===== src/rtl/cam_pkg.sv =====
`default_nettype none
// ==========================================================================
// cam_pkg : shared geometry, capture state encoding and RGB565->RGB444 packing
// Rev 1.0
// ==========================================================================
package cam_pkg;

   localparam int H_ACTIVE     = 320;
   localparam int V_ACTIVE     = 240;
   localparam int FRAME_PIXELS = H_ACTIVE * V_ACTIVE;
   localparam int PIXEL_WIDTH  = 12;

   typedef enum logic [1:0] {
      IDLE    = 2'd0,
      SYNC    = 2'd1,
      DISCARD = 2'd2,
      ACTIVE  = 2'd3
   } capture_state_t;

   // b0 = {R5, G6[5:3]}, b1 = {G6[2:0], B5}; keep the top 4 bits of each channel
   function automatic logic [PIXEL_WIDTH-1:0] rgb565_to_rgb444(input logic [7:0] b0,
                                                               input logic [7:0] b1);
      return {b0[7:4], b0[2:0], b1[7], b1[4:1]};
   endfunction

endpackage
`default_nettype wire


===== src/rtl/cmos_frame_capture_if.sv =====
`default_nettype none
// ==========================================================================
// cmos_frame_capture_if : sensor pins in, frame-buffer write port and status out
// Rev 1.0
// ==========================================================================
interface cmos_frame_capture_if
   import cam_pkg::*;
#(
   parameter int DATA_WIDTH = cam_pkg::PIXEL_WIDTH,
   parameter int ADDR_WIDTH = $clog2(cam_pkg::FRAME_PIXELS)
);

   logic                  vsync_cmos_i;
   logic                  href_cmos_i;
   logic [7:0]            pixel_data_cmos_i;
   logic                  capture_en_i;
   logic                  wr_en_o;
   logic [ADDR_WIDTH-1:0] wr_addr_o;
   logic [DATA_WIDTH-1:0] wr_data_o;
   logic                  frame_start_o;
   logic                  frame_done_o;
   logic                  line_error_o;
   logic [7:0]            frame_count_o;

   modport master (
      output vsync_cmos_i, href_cmos_i, pixel_data_cmos_i, capture_en_i,
      input  wr_en_o, wr_addr_o, wr_data_o, frame_start_o, frame_done_o,
             line_error_o, frame_count_o
   );

   modport slave (
      input  vsync_cmos_i, href_cmos_i, pixel_data_cmos_i, capture_en_i,
      output wr_en_o, wr_addr_o, wr_data_o, frame_start_o, frame_done_o,
             line_error_o, frame_count_o
   );

endinterface
`default_nettype wire


===== src/rtl/cmos_byte_pairer.sv =====
`default_nettype none
// ==========================================================================
// cmos_byte_pairer : alternates first/second byte while href is high and packs pixels
// Rev 1.0
// ==========================================================================
module cmos_byte_pairer
   import cam_pkg::*;
(
   input  logic                   pixel_clk_cmos_i,
   input  logic                   reset_i,
   input  logic                   href,
   input  logic                   href_prev,
   input  logic [7:0]             data,
   output logic                   pixel_valid,
   output logic [PIXEL_WIDTH-1:0] pixel,
   output logic                   odd_byte
);

   logic       r_second;
   logic [7:0] r_first;

   always_ff @(posedge pixel_clk_cmos_i or posedge reset_i) begin
      if (reset_i) begin
         r_second <= 1'b0;
         r_first  <= 8'd0;
      end else if (!href) begin
         r_second <= 1'b0;
      end else begin
         r_second <= ~r_second;
         if (!r_second) begin
            r_first <= data;
         end
      end
   end

   assign pixel_valid = href & r_second;
   assign pixel       = rgb565_to_rgb444(r_first, data);
   // A first byte still waiting for its partner when href drops means an odd count
   assign odd_byte    = ~href & href_prev & r_second;

endmodule
`default_nettype wire


===== src/rtl/cmos_frame_capture.sv =====
`default_nettype none
// ==========================================================================
// cmos_frame_capture : OV7670 capture front-end, frames sensor bytes into RGB444 writes
// Rev 1.0
// ==========================================================================
module cmos_frame_capture
   import cam_pkg::*;
#(
   parameter int H_ACTIVE    = cam_pkg::H_ACTIVE,
   parameter int V_ACTIVE    = cam_pkg::V_ACTIVE,
   parameter int DATA_WIDTH  = cam_pkg::PIXEL_WIDTH,
   parameter int ADDR_WIDTH  = $clog2(cam_pkg::FRAME_PIXELS),
   parameter int SKIP_FRAMES = 2
) (
   input logic                 pixel_clk_cmos_i,
   input logic                 reset_i,
   cmos_frame_capture_if.slave cam
);

   localparam logic [1:0] c_st_idle    = IDLE;
   localparam logic [1:0] c_st_sync    = SYNC;
   localparam logic [1:0] c_st_discard = DISCARD;
   localparam logic [1:0] c_st_active  = ACTIVE;

   localparam int XW = $clog2(H_ACTIVE + 2);
   localparam int YW = $clog2(V_ACTIVE + 1);
   localparam logic [XW-1:0]         c_x_full    = XW'(H_ACTIVE);
   localparam logic [XW-1:0]         c_x_sat     = XW'(H_ACTIVE + 1);
   localparam logic [XW-1:0]         c_x_one     = XW'(1);
   localparam logic [YW-1:0]         c_y_full    = YW'(V_ACTIVE);
   localparam logic [YW-1:0]         c_y_one     = YW'(1);
   localparam logic [ADDR_WIDTH-1:0] c_line_step = ADDR_WIDTH'(H_ACTIVE);
   localparam logic [ADDR_WIDTH-1:0] c_addr_one  = ADDR_WIDTH'(1);
   localparam logic [7:0]            c_skip_init = 8'(SKIP_FRAMES);

   logic                   r_vsync, r_vsync_d, r_href, r_href_d;
   logic [7:0]             r_data;
   logic [1:0]             r_state;
   logic [7:0]             r_skip;
   logic [XW-1:0]          r_x;
   logic [YW-1:0]          r_y;
   logic [ADDR_WIDTH-1:0]  r_line_base, r_addr;
   logic                   r_wr_en, r_frame_start, r_frame_done, r_line_error;
   logic [ADDR_WIDTH-1:0]  r_wr_addr;
   logic [DATA_WIDTH-1:0]  r_wr_data;
   logic [7:0]             r_frame_count;

   logic                   w_pixel_valid, w_odd_byte;
   logic [PIXEL_WIDTH-1:0] w_pixel;
   logic                   w_vsync_rise, w_vsync_fall, w_href_fall, w_abort, w_line_end;
   logic                   w_line_live, w_in_line;

   always_ff @(posedge pixel_clk_cmos_i or posedge reset_i) begin
      if (reset_i) begin
         r_vsync   <= 1'b0;
         r_vsync_d <= 1'b0;
         r_href    <= 1'b0;
         r_href_d  <= 1'b0;
         r_data    <= 8'd0;
      end else begin
         r_vsync   <= cam.vsync_cmos_i;
         r_vsync_d <= r_vsync;
         r_href    <= cam.href_cmos_i;
         r_href_d  <= r_href;
         r_data    <= cam.pixel_data_cmos_i;
      end
   end

   cmos_byte_pairer u_pairer (
      .pixel_clk_cmos_i (pixel_clk_cmos_i),
      .reset_i          (reset_i),
      .href             (r_href),
      .href_prev        (r_href_d),
      .data             (r_data),
      .pixel_valid      (w_pixel_valid),
      .pixel            (w_pixel),
      .odd_byte         (w_odd_byte)
   );

   assign w_vsync_rise = r_vsync & ~r_vsync_d;
   assign w_vsync_fall = ~r_vsync & r_vsync_d;
   assign w_href_fall  = ~r_href & r_href_d;
   assign w_abort      = w_vsync_rise & r_href;
   assign w_line_end   = w_href_fall | w_abort;
   assign w_line_live  = (r_y < c_y_full);
   assign w_in_line    = (r_x < c_x_full);

   always_ff @(posedge pixel_clk_cmos_i or posedge reset_i) begin
      if (reset_i) begin
         r_state       <= c_st_idle;
         r_skip        <= c_skip_init;
         r_x           <= '0;
         r_y           <= '0;
         r_line_base   <= '0;
         r_addr        <= '0;
         r_wr_en       <= 1'b0;
         r_wr_addr     <= '0;
         r_wr_data     <= '0;
         r_frame_start <= 1'b0;
         r_frame_done  <= 1'b0;
         r_line_error  <= 1'b0;
         r_frame_count <= 8'd0;
      end else begin
         r_wr_en       <= 1'b0;
         r_frame_start <= 1'b0;
         r_frame_done  <= 1'b0;
         r_line_error  <= 1'b0;
         case (r_state)
            c_st_idle: begin
               if (r_vsync) begin
                  r_state <= c_st_sync;
               end
            end
            c_st_sync: begin
               if (w_vsync_fall) begin
                  if ((r_skip == 8'd0) && cam.capture_en_i) begin
                     r_state       <= c_st_active;
                     r_frame_start <= 1'b1;
                     r_line_base   <= '0;
                     r_addr        <= '0;
                     r_x           <= '0;
                     r_y           <= '0;
                  end else begin
                     r_state <= c_st_discard;
                     if (r_skip != 8'd0) begin
                        r_skip <= r_skip - 8'd1;
                     end
                  end
               end
            end
            c_st_discard: begin
               if (w_vsync_rise) begin
                  r_state <= c_st_sync;
               end
            end
            c_st_active: begin
               // A pixel completing in the abort cycle belongs to a dropped line
               if (w_pixel_valid && !w_vsync_rise) begin
                  if (w_line_live && w_in_line) begin
                     r_wr_en   <= 1'b1;
                     r_wr_addr <= r_addr;
                     r_wr_data <= DATA_WIDTH'(w_pixel);
                     r_addr    <= r_addr + c_addr_one;
                  end
                  if (r_x != c_x_sat) begin
                     r_x <= r_x + c_x_one;
                  end
               end
               if (w_line_end) begin
                  r_x <= '0;
                  if (w_line_live) begin
                     if (w_abort || w_odd_byte || (r_x != c_x_full)) begin
                        r_line_error <= 1'b1;
                     end
                     r_line_base <= r_line_base + c_line_step;
                     r_addr      <= r_line_base + c_line_step;
                     r_y         <= r_y + c_y_one;
                  end
               end
               if (w_vsync_rise) begin
                  r_frame_done  <= 1'b1;
                  r_frame_count <= r_frame_count + 8'd1;
                  r_state       <= c_st_sync;
               end
            end
            default: r_state <= c_st_idle;
         endcase
      end
   end

   assign cam.wr_en_o       = r_wr_en;
   assign cam.wr_addr_o     = r_wr_addr;
   assign cam.wr_data_o     = r_wr_data;
   assign cam.frame_start_o = r_frame_start;
   assign cam.frame_done_o  = r_frame_done;
   assign cam.line_error_o  = r_line_error;
   assign cam.frame_count_o = r_frame_count;

endmodule
`default_nettype wire


===== src/flat_wrapper.sv =====
// flat-port wrapper written by rule: the top's interface ports become plain ports
module cmos_frame_capture_flat import cam_pkg::*;
#(
   parameter int H_ACTIVE    = cam_pkg::H_ACTIVE,
   parameter int V_ACTIVE    = cam_pkg::V_ACTIVE,
   parameter int DATA_WIDTH  = cam_pkg::PIXEL_WIDTH,
   parameter int ADDR_WIDTH  = $clog2(cam_pkg::FRAME_PIXELS),
   parameter int SKIP_FRAMES = 2
)
  (pixel_clk_cmos_i, reset_i, cam_vsync_cmos_i, cam_href_cmos_i, cam_pixel_data_cmos_i, cam_capture_en_i, cam_wr_en_o, cam_wr_addr_o, cam_wr_data_o, cam_frame_start_o, cam_frame_done_o, cam_line_error_o, cam_frame_count_o);
  cmos_frame_capture_if #(.DATA_WIDTH(DATA_WIDTH), .ADDR_WIDTH(ADDR_WIDTH)) cam_i ();
  input logic pixel_clk_cmos_i;
  input logic reset_i;
  input wire logic [$bits(cam_i.vsync_cmos_i)-1:0] cam_vsync_cmos_i;
  input wire logic [$bits(cam_i.href_cmos_i)-1:0] cam_href_cmos_i;
  input wire logic [$bits(cam_i.pixel_data_cmos_i)-1:0] cam_pixel_data_cmos_i;
  input wire logic [$bits(cam_i.capture_en_i)-1:0] cam_capture_en_i;
  output wire logic [$bits(cam_i.wr_en_o)-1:0] cam_wr_en_o;
  output wire logic [$bits(cam_i.wr_addr_o)-1:0] cam_wr_addr_o;
  output wire logic [$bits(cam_i.wr_data_o)-1:0] cam_wr_data_o;
  output wire logic [$bits(cam_i.frame_start_o)-1:0] cam_frame_start_o;
  output wire logic [$bits(cam_i.frame_done_o)-1:0] cam_frame_done_o;
  output wire logic [$bits(cam_i.line_error_o)-1:0] cam_line_error_o;
  output wire logic [$bits(cam_i.frame_count_o)-1:0] cam_frame_count_o;
  assign cam_i.vsync_cmos_i = cam_vsync_cmos_i;
  assign cam_i.href_cmos_i = cam_href_cmos_i;
  assign cam_i.pixel_data_cmos_i = cam_pixel_data_cmos_i;
  assign cam_i.capture_en_i = cam_capture_en_i;
  assign cam_wr_en_o = cam_i.wr_en_o;
  assign cam_wr_addr_o = cam_i.wr_addr_o;
  assign cam_wr_data_o = cam_i.wr_data_o;
  assign cam_frame_start_o = cam_i.frame_start_o;
  assign cam_frame_done_o = cam_i.frame_done_o;
  assign cam_line_error_o = cam_i.line_error_o;
  assign cam_frame_count_o = cam_i.frame_count_o;
  cmos_frame_capture #(.H_ACTIVE(H_ACTIVE), .V_ACTIVE(V_ACTIVE), .DATA_WIDTH(DATA_WIDTH), .ADDR_WIDTH(ADDR_WIDTH), .SKIP_FRAMES(SKIP_FRAMES)) u_core (.pixel_clk_cmos_i(pixel_clk_cmos_i), .reset_i(reset_i), .cam(cam_i));
endmodule

===== config.mk =====
export PLATFORM = ihp-sg13g2
export DESIGN_NAME = cmos_frame_capture_flat
export DESIGN_NICKNAME = d
export VERILOG_FILES = /design/src/rtl/cam_pkg.sv /design/src/rtl/cmos_frame_capture_if.sv /design/src/rtl/cmos_byte_pairer.sv /design/src/rtl/cmos_frame_capture.sv /design/src/flat_wrapper.sv
export SDC_FILE = /design/constraint.sdc
export NUM_CORES = 1
export LEC_CHECK = 0
export ABC_AREA = 1
export CAP_MARGIN = 30
export CORE_MARGIN = 20
export CORE_UTILIZATION = 60
export DETAILED_ROUTE_END_ITERATION = 16
export DONT_BUFFER_PORTS = 1
export PLACE_DENSITY = 0.8
export SLEW_MARGIN = 20
export SYNTH_ARGS = -nofsm -noshare
export SYNTH_HDL_FRONTEND = slang
export SYNTH_SLANG_ARGS = --single-unit

===== constraint.sdc =====
create_clock -name pixel_clk_cmos_i -period 5.2 [get_ports pixel_clk_cmos_i]
set_input_delay 1.56 -clock pixel_clk_cmos_i [delete_from_list [all_inputs] [get_ports pixel_clk_cmos_i]]
set_output_delay 1.56 -clock pixel_clk_cmos_i [all_outputs]
set_load 0.03 [all_outputs]

==> results of run 1 <==
cells by family after synthesis:
family                 share of synthesized area
AND/OR/NAND/NOR                            0.199
flip-flops                                 0.612
AO/OA/AOI/OAI                             0.0816
buffers and inverters                     0.0529
multiplexers                              0.0313
XOR/XNOR                                  0.0234
final cells by class:
| type | instances | area, um^2 | share of cell area |
|---|---|---|---|
| clock buffers | 49 | 856 | 0.0830 |
| repair buffers | 31 | 225 | 0.0218 |
| flip-flops and latches | 116 | 5680 | 0.551 |
| clock inverters | 12 | 65.3 | 0.00633 |
| inverters | 65 | 377 | 0.0366 |
| multi-input cells | 326 | 3120 | 0.302 |
stage by stage:
step           total power, uW  cells  hold WS, ps  setup WS (ps)  utilization
6_report                  2930    599          235           2870        0.689
5_1_grt                   3060    599          245           2790        0.689
4_1_cts                   2940    599          237           2870        0.689
3_5_place_dp              2210    538          225           2430        0.628
3_3_place_gp              2190    538          224           2470        0.628
2_1_floorplan             2090    518          221           1440            -
Yosys cell counts, drive strengths merged, types with 5 or more instances:
| library cell | instances |
|---|---|
| dfrbpq | 116 |
| nor2 | 80 |
| nand2 | 66 |
| inv | 65 |
| a21oi | 47 |
| nor3 | 28 |
| o21ai | 26 |
| nand3 | 17 |
| mux2 | 16 |
| xnor2 | 12 |
| buf | 11 |
| nand2b | 7 |
| nor2b | 5 |
worst min path at each step:
stage,from,endpoint
floorplan,u_core.r_vsync,u_core.r_vsync_d
finish,u_core.r_vsync,u_core.r_vsync_d
CTS,u_core.r_vsync,u_core.r_vsync_d
global route,u_core.r_vsync,u_core.r_vsync_d
detailed placement,u_core.r_vsync,u_core.r_vsync_d
global placement,u_core.r_vsync,u_core.r_vsync_d
worst reg2reg max path: stages, from the launching register on:
cell      delay (ps)
dfrbpq_1         200
inv_4             40
nor2_2            90
nand2_2           70
o21ai_1           90
nand2_2          210
inv_2             80
nor2_1            90
nor2_2           120
buf_1            190
buf_1            190
nand3_1          150
a221oi_1         170
power by group:
part	switching, uW	internal [uW]	total [uW]
Combinational	266	165	431
Clock	266	463	728
Sequential	225	1540	1770
Total	756	2170	2930
per-layer routing:
metal / global-route usage / routed length, um / vias up
Metal5: 0 / 0 / -
Metal4: 0.000170 / 284 / 0
Metal3: 0.119 / 6450 / 73
Metal2: 0.193 / 7930 / 1643
Metal1: - / - / 1924
registers in the layout, indices dropped and copies added, names as in the netlist, 8 cells and up:
name / flops
u_core.cam.wr_addr_o: 17
u_core.r_addr: 17
u_core.cam.wr_data_o: 12
u_core.r_line_base: 11
u_core.r_x: 9
u_core.cam.frame_count_o: 8
u_core.r_data: 8
u_core.r_skip: 8
u_core.r_y: 8
==> results.sh, run 1 <==
export IMPL_synthFlopType="dfrbpq_1"
export IMPL_wire_per_inst_um=24.5
export IMPL_wl_mm=14.7
export IMPL_whs_path_depth=0
export IMPL_cts_root_buf="buf_4"
export IMPL_io_pins=54
export IMPL_finalHoldViolCount=0
export IMPL_rr_startpoint="u_core.r_vsync"
export IMPL_finalCriticalPeriod_ps=2330
export IMPL_numClockSinks=116
export IMPL_max_stage_delay_ps=190
export IMPL_leakage_uw=0.358
export IMPL_r2r_end="u_core.r_y[5]"
export IMPL_dp_hpwl_mm=10.7
export IMPL_h_tree_depth=5
export IMPL_layout_commonest_cell="dfrbpq_1"
export IMPL_ff2ff_path_depth=12
export IMPL_cts_resized=0
export IMPL_die_width_um=164
export IMPL_end_kind="flop"
export IMPL_syn_area_per_cell_um2=17.9
export IMPL_areaGrowthSynthToFinish_pct=11.1
export IMPL_fin_setup_tns_ps=0
export IMPL_die_height_um=164
export IMPL_clk_path_buf_depth=3
export IMPL_synth_cell_type_count=32
export IMPL_crit_family="simple AND/OR/NAND/NOR gates"
export IMPL_drtIter0Drc=195
export IMPL_synth_warning_count=1
export IMPL_crit_slowest_cell="buf_1"
export IMPL_yosysSeqAreaShare=0.612
export IMPL_clock_latency_ps=420
export IMPL_hp_class="flop to flop"
export IMPL_drc_errors=0
export IMPL_syn_area_mm2=0.00929
export IMPL_yosys_area_top_type="dfrbpq_1"
export IMPL_fin_nets=602
export IMPL_grt_overflow_total=0
export IMPL_ys_seq_elements=116
export IMPL_crit_buf_inv=2
export IMPL_yosys_area_top_type_share=0.612
export IMPL_rsz0062_at_grt="false"
export IMPL_vias_per_cell=6.08
export IMPL_crit_arrival_ps=2600
export IMPL_start_kind="input port"
export IMPL_cts_tree="done"
export IMPL_dieArea_mm2=0.0270
export IMPL_firstDrtPassIters=4
export IMPL_track_usage=0.0759
export IMPL_outcome="finished with violations"
export IMPL_cap_viol_max_count=0
export IMPL_synth_top_cells_by_area="dfrbpq_1 61%, nor2_1 5.3%, a21oi_1 4.6%"
export IMPL_cts_setup_buffers=0
export IMPL_maxSlewHeadroom=0.888
export IMPL_cts_inserted_buffers=49
export IMPL_initial_core_util=0.620
export IMPL_fin_crit_sh=0.447
export IMPL_clk_pin_slew_ps=40
export IMPL_violations="max-fanout violations"
export IMPL_ir_drop_mv=2.87
export IMPL_cp_max_fo=7
export IMPL_num_vias=3640
export IMPL_drv_fanout=1
export IMPL_syn_inst=518
export IMPL_numPortBuffers=0
export IMPL_fin_area_mm2=0.0103
export IMPL_fp_coreArea_mm2=0.0150
export IMPL_path_cells="nand2b_1, nand2_2, nand2_2, nor2_2, buf_1, buf_1, nand3_1, a221oi_1"
export IMPL_syn_nets=531
export IMPL_drive_gt1_frac=0.155
export IMPL_grt_pass1_vias=3684
export IMPL_antenna_cells=0
export IMPL_cp_required_ps=5470
export IMPL_grt_pass1_wl_mm=23.6
export IMPL_worstMarginPinSlew_ps=282
export IMPL_slew_violations=0
export IMPL_fmax_mhz=430
export IMPL_powerDensity_mw_per_mm2=284
export IMPL_ant_nets=0
export IMPL_hold_buffers=0
export IMPL_worst_setup_path_type="input port to flop"
export IMPL_setup_viol=0
export IMPL_skew_ps=8.48
export IMPL_grt_max_degree=17
export IMPL_endpoint="u_core.r_y[5]"
export IMPL_layout_common_cells="116 x dfrbpq_1, 68 x nor2_1, 68 x inv_1, 50 x nand2_1, 47 x a21oi_1"
export IMPL_r2r_slack_ps=3370
export IMPL_antenna_found_initial=0
export IMPL_n_fill_cell=672
export IMPL_crit_start="cam_capture_en_i"
export IMPL_n_tap_cell=0
export IMPL_dpl_cell_area_mm2=0.00940
export IMPL_gp_congestion=0.504
export IMPL_core_rowCount=32
export IMPL_cp_depth=8
Power figures use the tool's default switching activity.
==> inputs of run 2 (changes only) <==
--- a/config.mk
+++ b/config.mk
@@ -5,7 +5,7 @@
 export SDC_FILE = /design/constraint.sdc
 export NUM_CORES = 1
 export LEC_CHECK = 0
-export ABC_AREA = 1
+export ABC_AREA = 0
 export CAP_MARGIN = 30
 export CORE_MARGIN = 20
 export CORE_UTILIZATION = 60
==> constraint.sdc (replaced) <==
create_clock -name pixel_clk_cmos_i -period 2.4 [get_ports pixel_clk_cmos_i]
set_input_delay 0.72 -clock pixel_clk_cmos_i [delete_from_list [all_inputs] [get_ports pixel_clk_cmos_i]]
set_output_delay 0.72 -clock pixel_clk_cmos_i [all_outputs]
set_load 0.03 [all_outputs]
==> run 2 against run 1 <==
  * The run still ends with max-fanout violations unresolved
  * Via count is 12% higher
  * Largest cell class unchanged
  * Critical path type is now flop to flop
  * First-iteration DRC count is 42% higher
  * Synthesized area rose by 7.5%
==> results.sh, run 2 <==
export IMPL_yosys_cell_count_top_type="dfrbpq_1"
export IMPL_leakage_uw=0.389
export IMPL_fin_crit_sh=0.716
export IMPL_fin_nets=591
export IMPL_die_width_um=169
export IMPL_dr_wl_metal3_mm=7.33
export IMPL_multi_input_area_mm2=0.00381
export IMPL_vias_per_cell=6.95
export IMPL_maxSlewHeadroom=0.805
export IMPL_layout_common_cells="116 x dfrbpq_1, 48 x mux2_1, 41 x buf_1, 36 x o21ai_1, 36 x inv_1"
export IMPL_drc_errors=0
export IMPL_violations="max-fanout violations"
export IMPL_wl_metal2_mm=8.74
export IMPL_slew_violations=0
export IMPL_syn_nets=535
export IMPL_syn_area_per_cell_um2=19.1
export IMPL_crit_arrival_ps=2020
export IMPL_grt_pass1_vias=4155
export IMPL_cp_max_fo=8
export IMPL_finalCriticalPeriod_ps=1720
export IMPL_setup_viol=0
export IMPL_synth_common_cells="116 x dfrbpq_1, 48 x mux2_1, 36 x o21ai_1"
export IMPL_antenna_cells=0
export IMPL_rsz0062_at_grt="false"
export IMPL_fmax_mhz=582
export IMPL_n_tap_cell=0
export IMPL_h_tree_depth=5
export IMPL_clk_pin_slew_ps=40
export IMPL_track_usage=0.0813
export IMPL_synthFlopType="dfrbpq_1"
export IMPL_worst_slack_ps=683
export IMPL_drive_gt1_frac=0.0969
export IMPL_clock_latency_ps=430
export IMPL_yosysSeqAreaShare=0.569
export IMPL_ant_nets=0
export IMPL_die_height_um=169
export IMPL_antenna_found_initial=0
export IMPL_cp_required_ps=2700
export IMPL_skew_ps=13.2
export IMPL_cts_root_buf="buf_4"
export IMPL_cts_tree="done"
export IMPL_fin_setup_tns_ps=0
export IMPL_firstDrtPassIters=4
export IMPL_start_kind="flop"
export IMPL_dieArea_mm2=0.0286
export IMPL_worst_setup_path_type="flop to flop"
export IMPL_p_total_uw=6200
export IMPL_ys_seq_elements=116
export IMPL_drv_fanout=1
export IMPL_highest_layer="Metal5"
export IMPL_hold_buffers=0
export IMPL_metal4WireLength_um=658
export IMPL_areaGrowthSynthToFinish_pct=8.98
export IMPL_grt_max_degree=17
export IMPL_yosys_area_top_type="dfrbpq_1"
export IMPL_end_kind="flop"
export IMPL_cts_resized=0
export IMPL_syn_inst=522
export IMPL_synth_top_cells_by_area="dfrbpq_1 57%, mux2_1 8.7%, o21ai_1 3.3%"
export IMPL_ir_drop_mv=5.09
export IMPL_grt_pass1_wl_mm=27.1
export IMPL_n_fill_cell=724
export IMPL_layout_commonest_cell="dfrbpq_1"
export IMPL_synth_cell_type_count=32
export IMPL_cts_setup_buffers=0
export IMPL_hold_ws_ps=244
export IMPL_numClockSinks=116
export IMPL_seq_area_mm2=0.00568
export IMPL_dp_worst_setup_slack_ps=473
export IMPL_num_vias=4089
export IMPL_worstMarginPinSlew_ps=489
export IMPL_drtIter0Drc=277
export IMPL_dp_hpwl_mm=12.1
export IMPL_yosys_area_top_type_share=0.569
export IMPL_syn_area_mm2=0.00998
export IMPL_numPortBuffers=0
export IMPL_grt_overflow_total=0
export IMPL_cts_inserted_buffers=49
export IMPL_finalHoldViolCount=0
export IMPL_wl_mm=16.8
export IMPL_fp_coreArea_mm2=0.0160
export IMPL_synth_warning_count=1
export IMPL_outcome="finished with violations"
export IMPL_hp_class="flop to flop"
export IMPL_io_pins=54
export IMPL_powerDensity_mw_per_mm2=570
export IMPL_gp_congestion=0.486
export IMPL_clk_path_buf_depth=3
export IMPL_initial_core_util=0.622
export IMPL_wire_per_inst_um=28.5
export IMPL_core_rowCount=33
export IMPL_cap_viol_max_count=0
[run 2: cells by family (layout without fill, tap and decap cells)]
| group | count (synthesis) | count (layout) | synth area share |
|---|---|---|---|
| xor+xnor | 17 | 17 | 0.0247 |
| simple gates | 189 | 189 | 0.183 |
| buf+inv | 64 | 130 | 0.0489 |
| flops | 116 | 116 | 0.569 |
| compound gates | 88 | 88 | 0.0868 |
| mux | 48 | 48 | 0.0872 |
[run 2: cell type report]
cell class	count	area share
Timing Repair Buffer	44	0.0299
Sequential cell	116	0.522
Multi-Input combinational cell	342	0.350
Inverter	25	0.0127
Clock buffer	49	0.0787
Clock inverter	12	0.00600
[run 2: worst max-delay path: stages (launching register included)]
cell      delay, ps
dfrbpq_1        210
or4_1           290
nor4_2          240
a21o_1          270
buf_1           210
buf_1           170
a21oi_1         100
mux2_1          130
[run 2: routing by layer]
layer   vias to the layer above  global-route usage
Metal5                        -                   0
Metal4                        3             0.00241
Metal3                      123               0.125
Metal2                     1902               0.208
Metal1                     2061                   -
[run 2: path summary, 6_finish.rpt]
check	start	endpoint	slack, ps	cells past startpoint
min in group asynchronous	reset_i	u_core.r_data[3]	510	1
hold / removal	u_core.r_href	u_core.r_href_d	240	0
setup reg to reg	u_core.r_skip[2]	u_core.r_x[7]	680	7
hold reg to reg	u_core.r_href	u_core.r_href_d	240	0
max in group asynchronous	reset_i	u_core.r_line_base[10]	1260	4
setup / recovery	u_core.r_skip[2]	u_core.r_x[7]	680	7
[run 2: metrics by stage]
stage	std cells	util	instance area (um^2)
6_report	588	0.678	10900
5_1_grt	588	0.678	10900
4_1_cts	588	0.678	10900
3_5_place_dp	527	0.621	9960
3_3_place_gp	527	0.621	9960
2_1_floorplan	522	-	9980
[run 2: report_power, final]
group | internal (uW) | switching [uW]
clock | 1000 | 598
sequential | 3300 | 502
combinational | 361 | 435
==> inputs of run 3 (changes only) <==
--- a/config.mk
+++ b/config.mk
@@ -5,13 +5,13 @@
 export SDC_FILE = /design/constraint.sdc
 export NUM_CORES = 1
 export LEC_CHECK = 0
-export ABC_AREA = 0
+export ABC_AREA = 1
 export CAP_MARGIN = 30
 export CORE_MARGIN = 20
-export CORE_UTILIZATION = 60
+export CORE_UTILIZATION = 55
 export DETAILED_ROUTE_END_ITERATION = 16
 export DONT_BUFFER_PORTS = 1
-export PLACE_DENSITY = 0.8
+export PLACE_DENSITY = 0.77
 export SLEW_MARGIN = 20
 export SYNTH_ARGS = -nofsm -noshare
 export SYNTH_HDL_FRONTEND = slang
==> constraint.sdc (replaced) <==
create_clock -name pixel_clk_cmos_i -period 1.54 [get_ports pixel_clk_cmos_i]
set_input_delay 0.462 -clock pixel_clk_cmos_i [delete_from_list [all_inputs] [get_ports pixel_clk_cmos_i]]
set_output_delay 0.462 -clock pixel_clk_cmos_i [all_outputs]
set_load 0.03 [all_outputs]
==> run 3 against run 2 <==
  * Core utilization down 2.1 points
  * First-iteration DRC count is 34% lower
  * Global-route usage decreased by 0.70 points
  * Final area shrank 2.4%
  * Final cell count increased by 7.5%
  * Sequential share of layout area grew 1.3 points
  * Register-to-register slack worse by 570 ps
  * Routed wire length shrank 8.4%
  * Sequential power up 57%
  * The flow still finishes with violations (max-fanout violations)
  * Fmax up 20%
  * Sequential cell count stayed put
  * Non-clock buffer count up 20
==> results.sh, run 3 (synthesized netlist as in run 1, its figures left out) <==
export IMPL_hold_ws_ps=68.8
export IMPL_die_height_um=170
export IMPL_wl_metal2_mm=7.98
export IMPL_setup_viol=0
export IMPL_n_tap_cell=0
export IMPL_n_fill_cell=754
export IMPL_grt_max_degree=17
export IMPL_clk_path_buf_depth=3
export IMPL_layout_common_cells="116 x dfrbpq_1, 68 x nor2_1, 67 x inv_1, 56 x buf_1, 48 x nand2_1"
export IMPL_wl_mm=15.3
export IMPL_dr_wl_metal3_mm=6.88
export IMPL_numPortBuffers=0
export IMPL_grt_pass1_wl_mm=24.7
export IMPL_ir_drop_mv=10.5
export IMPL_worstMarginPinSlew_ps=292
export IMPL_initial_core_util=0.575
export IMPL_hp_class="input port to flop"
export IMPL_antenna_found_initial=0
export IMPL_skew_ps=11.5
export IMPL_die_width_um=170
export IMPL_track_usage=0.0744
export IMPL_metal4WireLength_um=435
export IMPL_cap_viol_max_count=0
export IMPL_multi_input_area_mm2=0.00313
export IMPL_outcome="finished with violations"
export IMPL_crit_start="u_core.r_skip[1]"
export IMPL_ff2ff_path_depth=10
export IMPL_gp_congestion=0.492
export IMPL_dieArea_mm2=0.0289
export IMPL_finalCriticalPeriod_ps=1430
export IMPL_drtIter0Drc=184
export IMPL_fin_crit_sh=0.926
export IMPL_cts_root_buf="buf_4"
export IMPL_areaGrowthSynthToFinish_pct=14.3
export IMPL_clk_pin_slew_ps=40
export IMPL_start_kind="flop"
export IMPL_cts_inserted_buffers=49
export IMPL_fp_coreArea_mm2=0.0162
export IMPL_drc_errors=0
export IMPL_r2r_slack_ps=110
export IMPL_ant_nets=0
export IMPL_leakage_uw=0.413
export IMPL_seq_area_mm2=0.00568
export IMPL_drive_gt1_frac=0.166
export IMPL_firstDrtPassIters=4
export IMPL_io_pins=54
export IMPL_maxSlewHeadroom=0.883
export IMPL_fmax_mhz=701
export IMPL_worst_setup_path_type="flop to flop"
export IMPL_grt_overflow_total=0
export IMPL_crit_arrival_ps=1730
export IMPL_layout_commonest_cell="dfrbpq_1"
export IMPL_grt_pass1_vias=3939
export IMPL_cts_tree="done"
export IMPL_end_kind="flop"
export IMPL_h_tree_depth=5
export IMPL_wire_per_inst_um=24.3
export IMPL_rr_startpoint="u_core.r_skip[1]"
export IMPL_powerDensity_mw_per_mm2=944
export IMPL_violations="max-fanout violations"
export IMPL_fin_nets=635
export IMPL_clock_latency_ps=420
export IMPL_cp_max_fo=7
export IMPL_antenna_cells=0
export IMPL_r2r_end="u_core.r_addr[2]"
export IMPL_core_rowCount=33
export IMPL_cp_required_ps=1840
export IMPL_finalHoldViolCount=0
export IMPL_slew_violations=0
export IMPL_dp_hpwl_mm=11.2
export IMPL_utilization=0.657
export IMPL_endpoint="u_core.r_addr[2]"
export IMPL_drv_fanout=1
export IMPL_vias_per_cell=5.99
export IMPL_numClockSinks=116
export IMPL_num_vias=3786
## run 3: worst min-delay path by stage
stage	slack (ps)	depth (start not counted)	from	end
3_3_place_gp	230	0	u_core.r_vsync	u_core.r_vsync_d
2_1_floorplan	220	0	u_core.r_vsync	u_core.r_vsync_d
3_5_place_dp	230	0	u_core.r_vsync	u_core.r_vsync_d
4_1_cts	50	0	cam_pixel_data_cmos_i[7]	u_core.r_data[7]
6_report	70	0	cam_pixel_data_cmos_i[3]	u_core.r_data[3]
5_1_grt	30	0	cam_pixel_data_cmos_i[3]	u_core.r_data[3]
## run 3: where the power goes
group          total, uW  switching, uW  internal [uW]
logic               1570            940            630
clock network       2490            927           1560
registers           5970            757           5210
## run 3: metal layers
layer	part of all wire	up-vias	GRT usage
Metal1	-	2011	-
Metal2	0.52	1699	0.188
Metal3	0.45	72	0.117
Metal4	0.028	4	0.000957
Metal5	0.0033	-	0
## run 3: repair_timing
item                                   in CTS  in global routing
hold buffers                                0                  0
endpoints found under the hold margin       0                  0
setup buffers                               0                  6
setup endpoints to repair                   0                 19
gates resized for setup                     0                  6
## run 3: cell type report
class | count | share of cell area
sequential | 116 | 0.535
multi-input combinational | 326 | 0.295
clock buffer | 49 | 0.0807
timing repair buffer | 64 | 0.0470
inverter | 65 | 0.0361
clock inverter | 12 | 0.00615
## run 3: worst max-delay path, cell delays in order, from the launching register on
cell and delay (ps):
dfrbpq_1 210, nand2_2 80, nor3_2 70, nand3_1 120, nand2b_1 140, nand2_2 50
nand2_2 80, nor2_2 150, buf_1 200, buf_1 160, nor3_1 60
## run 3: stage by stage
step	cells	setup TNS, ps	setup WS, ps	cell area (um^2)	power [uW]
3_5_place_dp	565	0	64.9	9630	7550
5_1_grt	632	-0.584	-0.584	10600	10500
3_3_place_gp	565	0	132	9630	7450
4_1_cts	626	0	73.6	10500	10000
2_1_floorplan	518	0	320	9300	7050
6_report	632	0	113	10600	10000
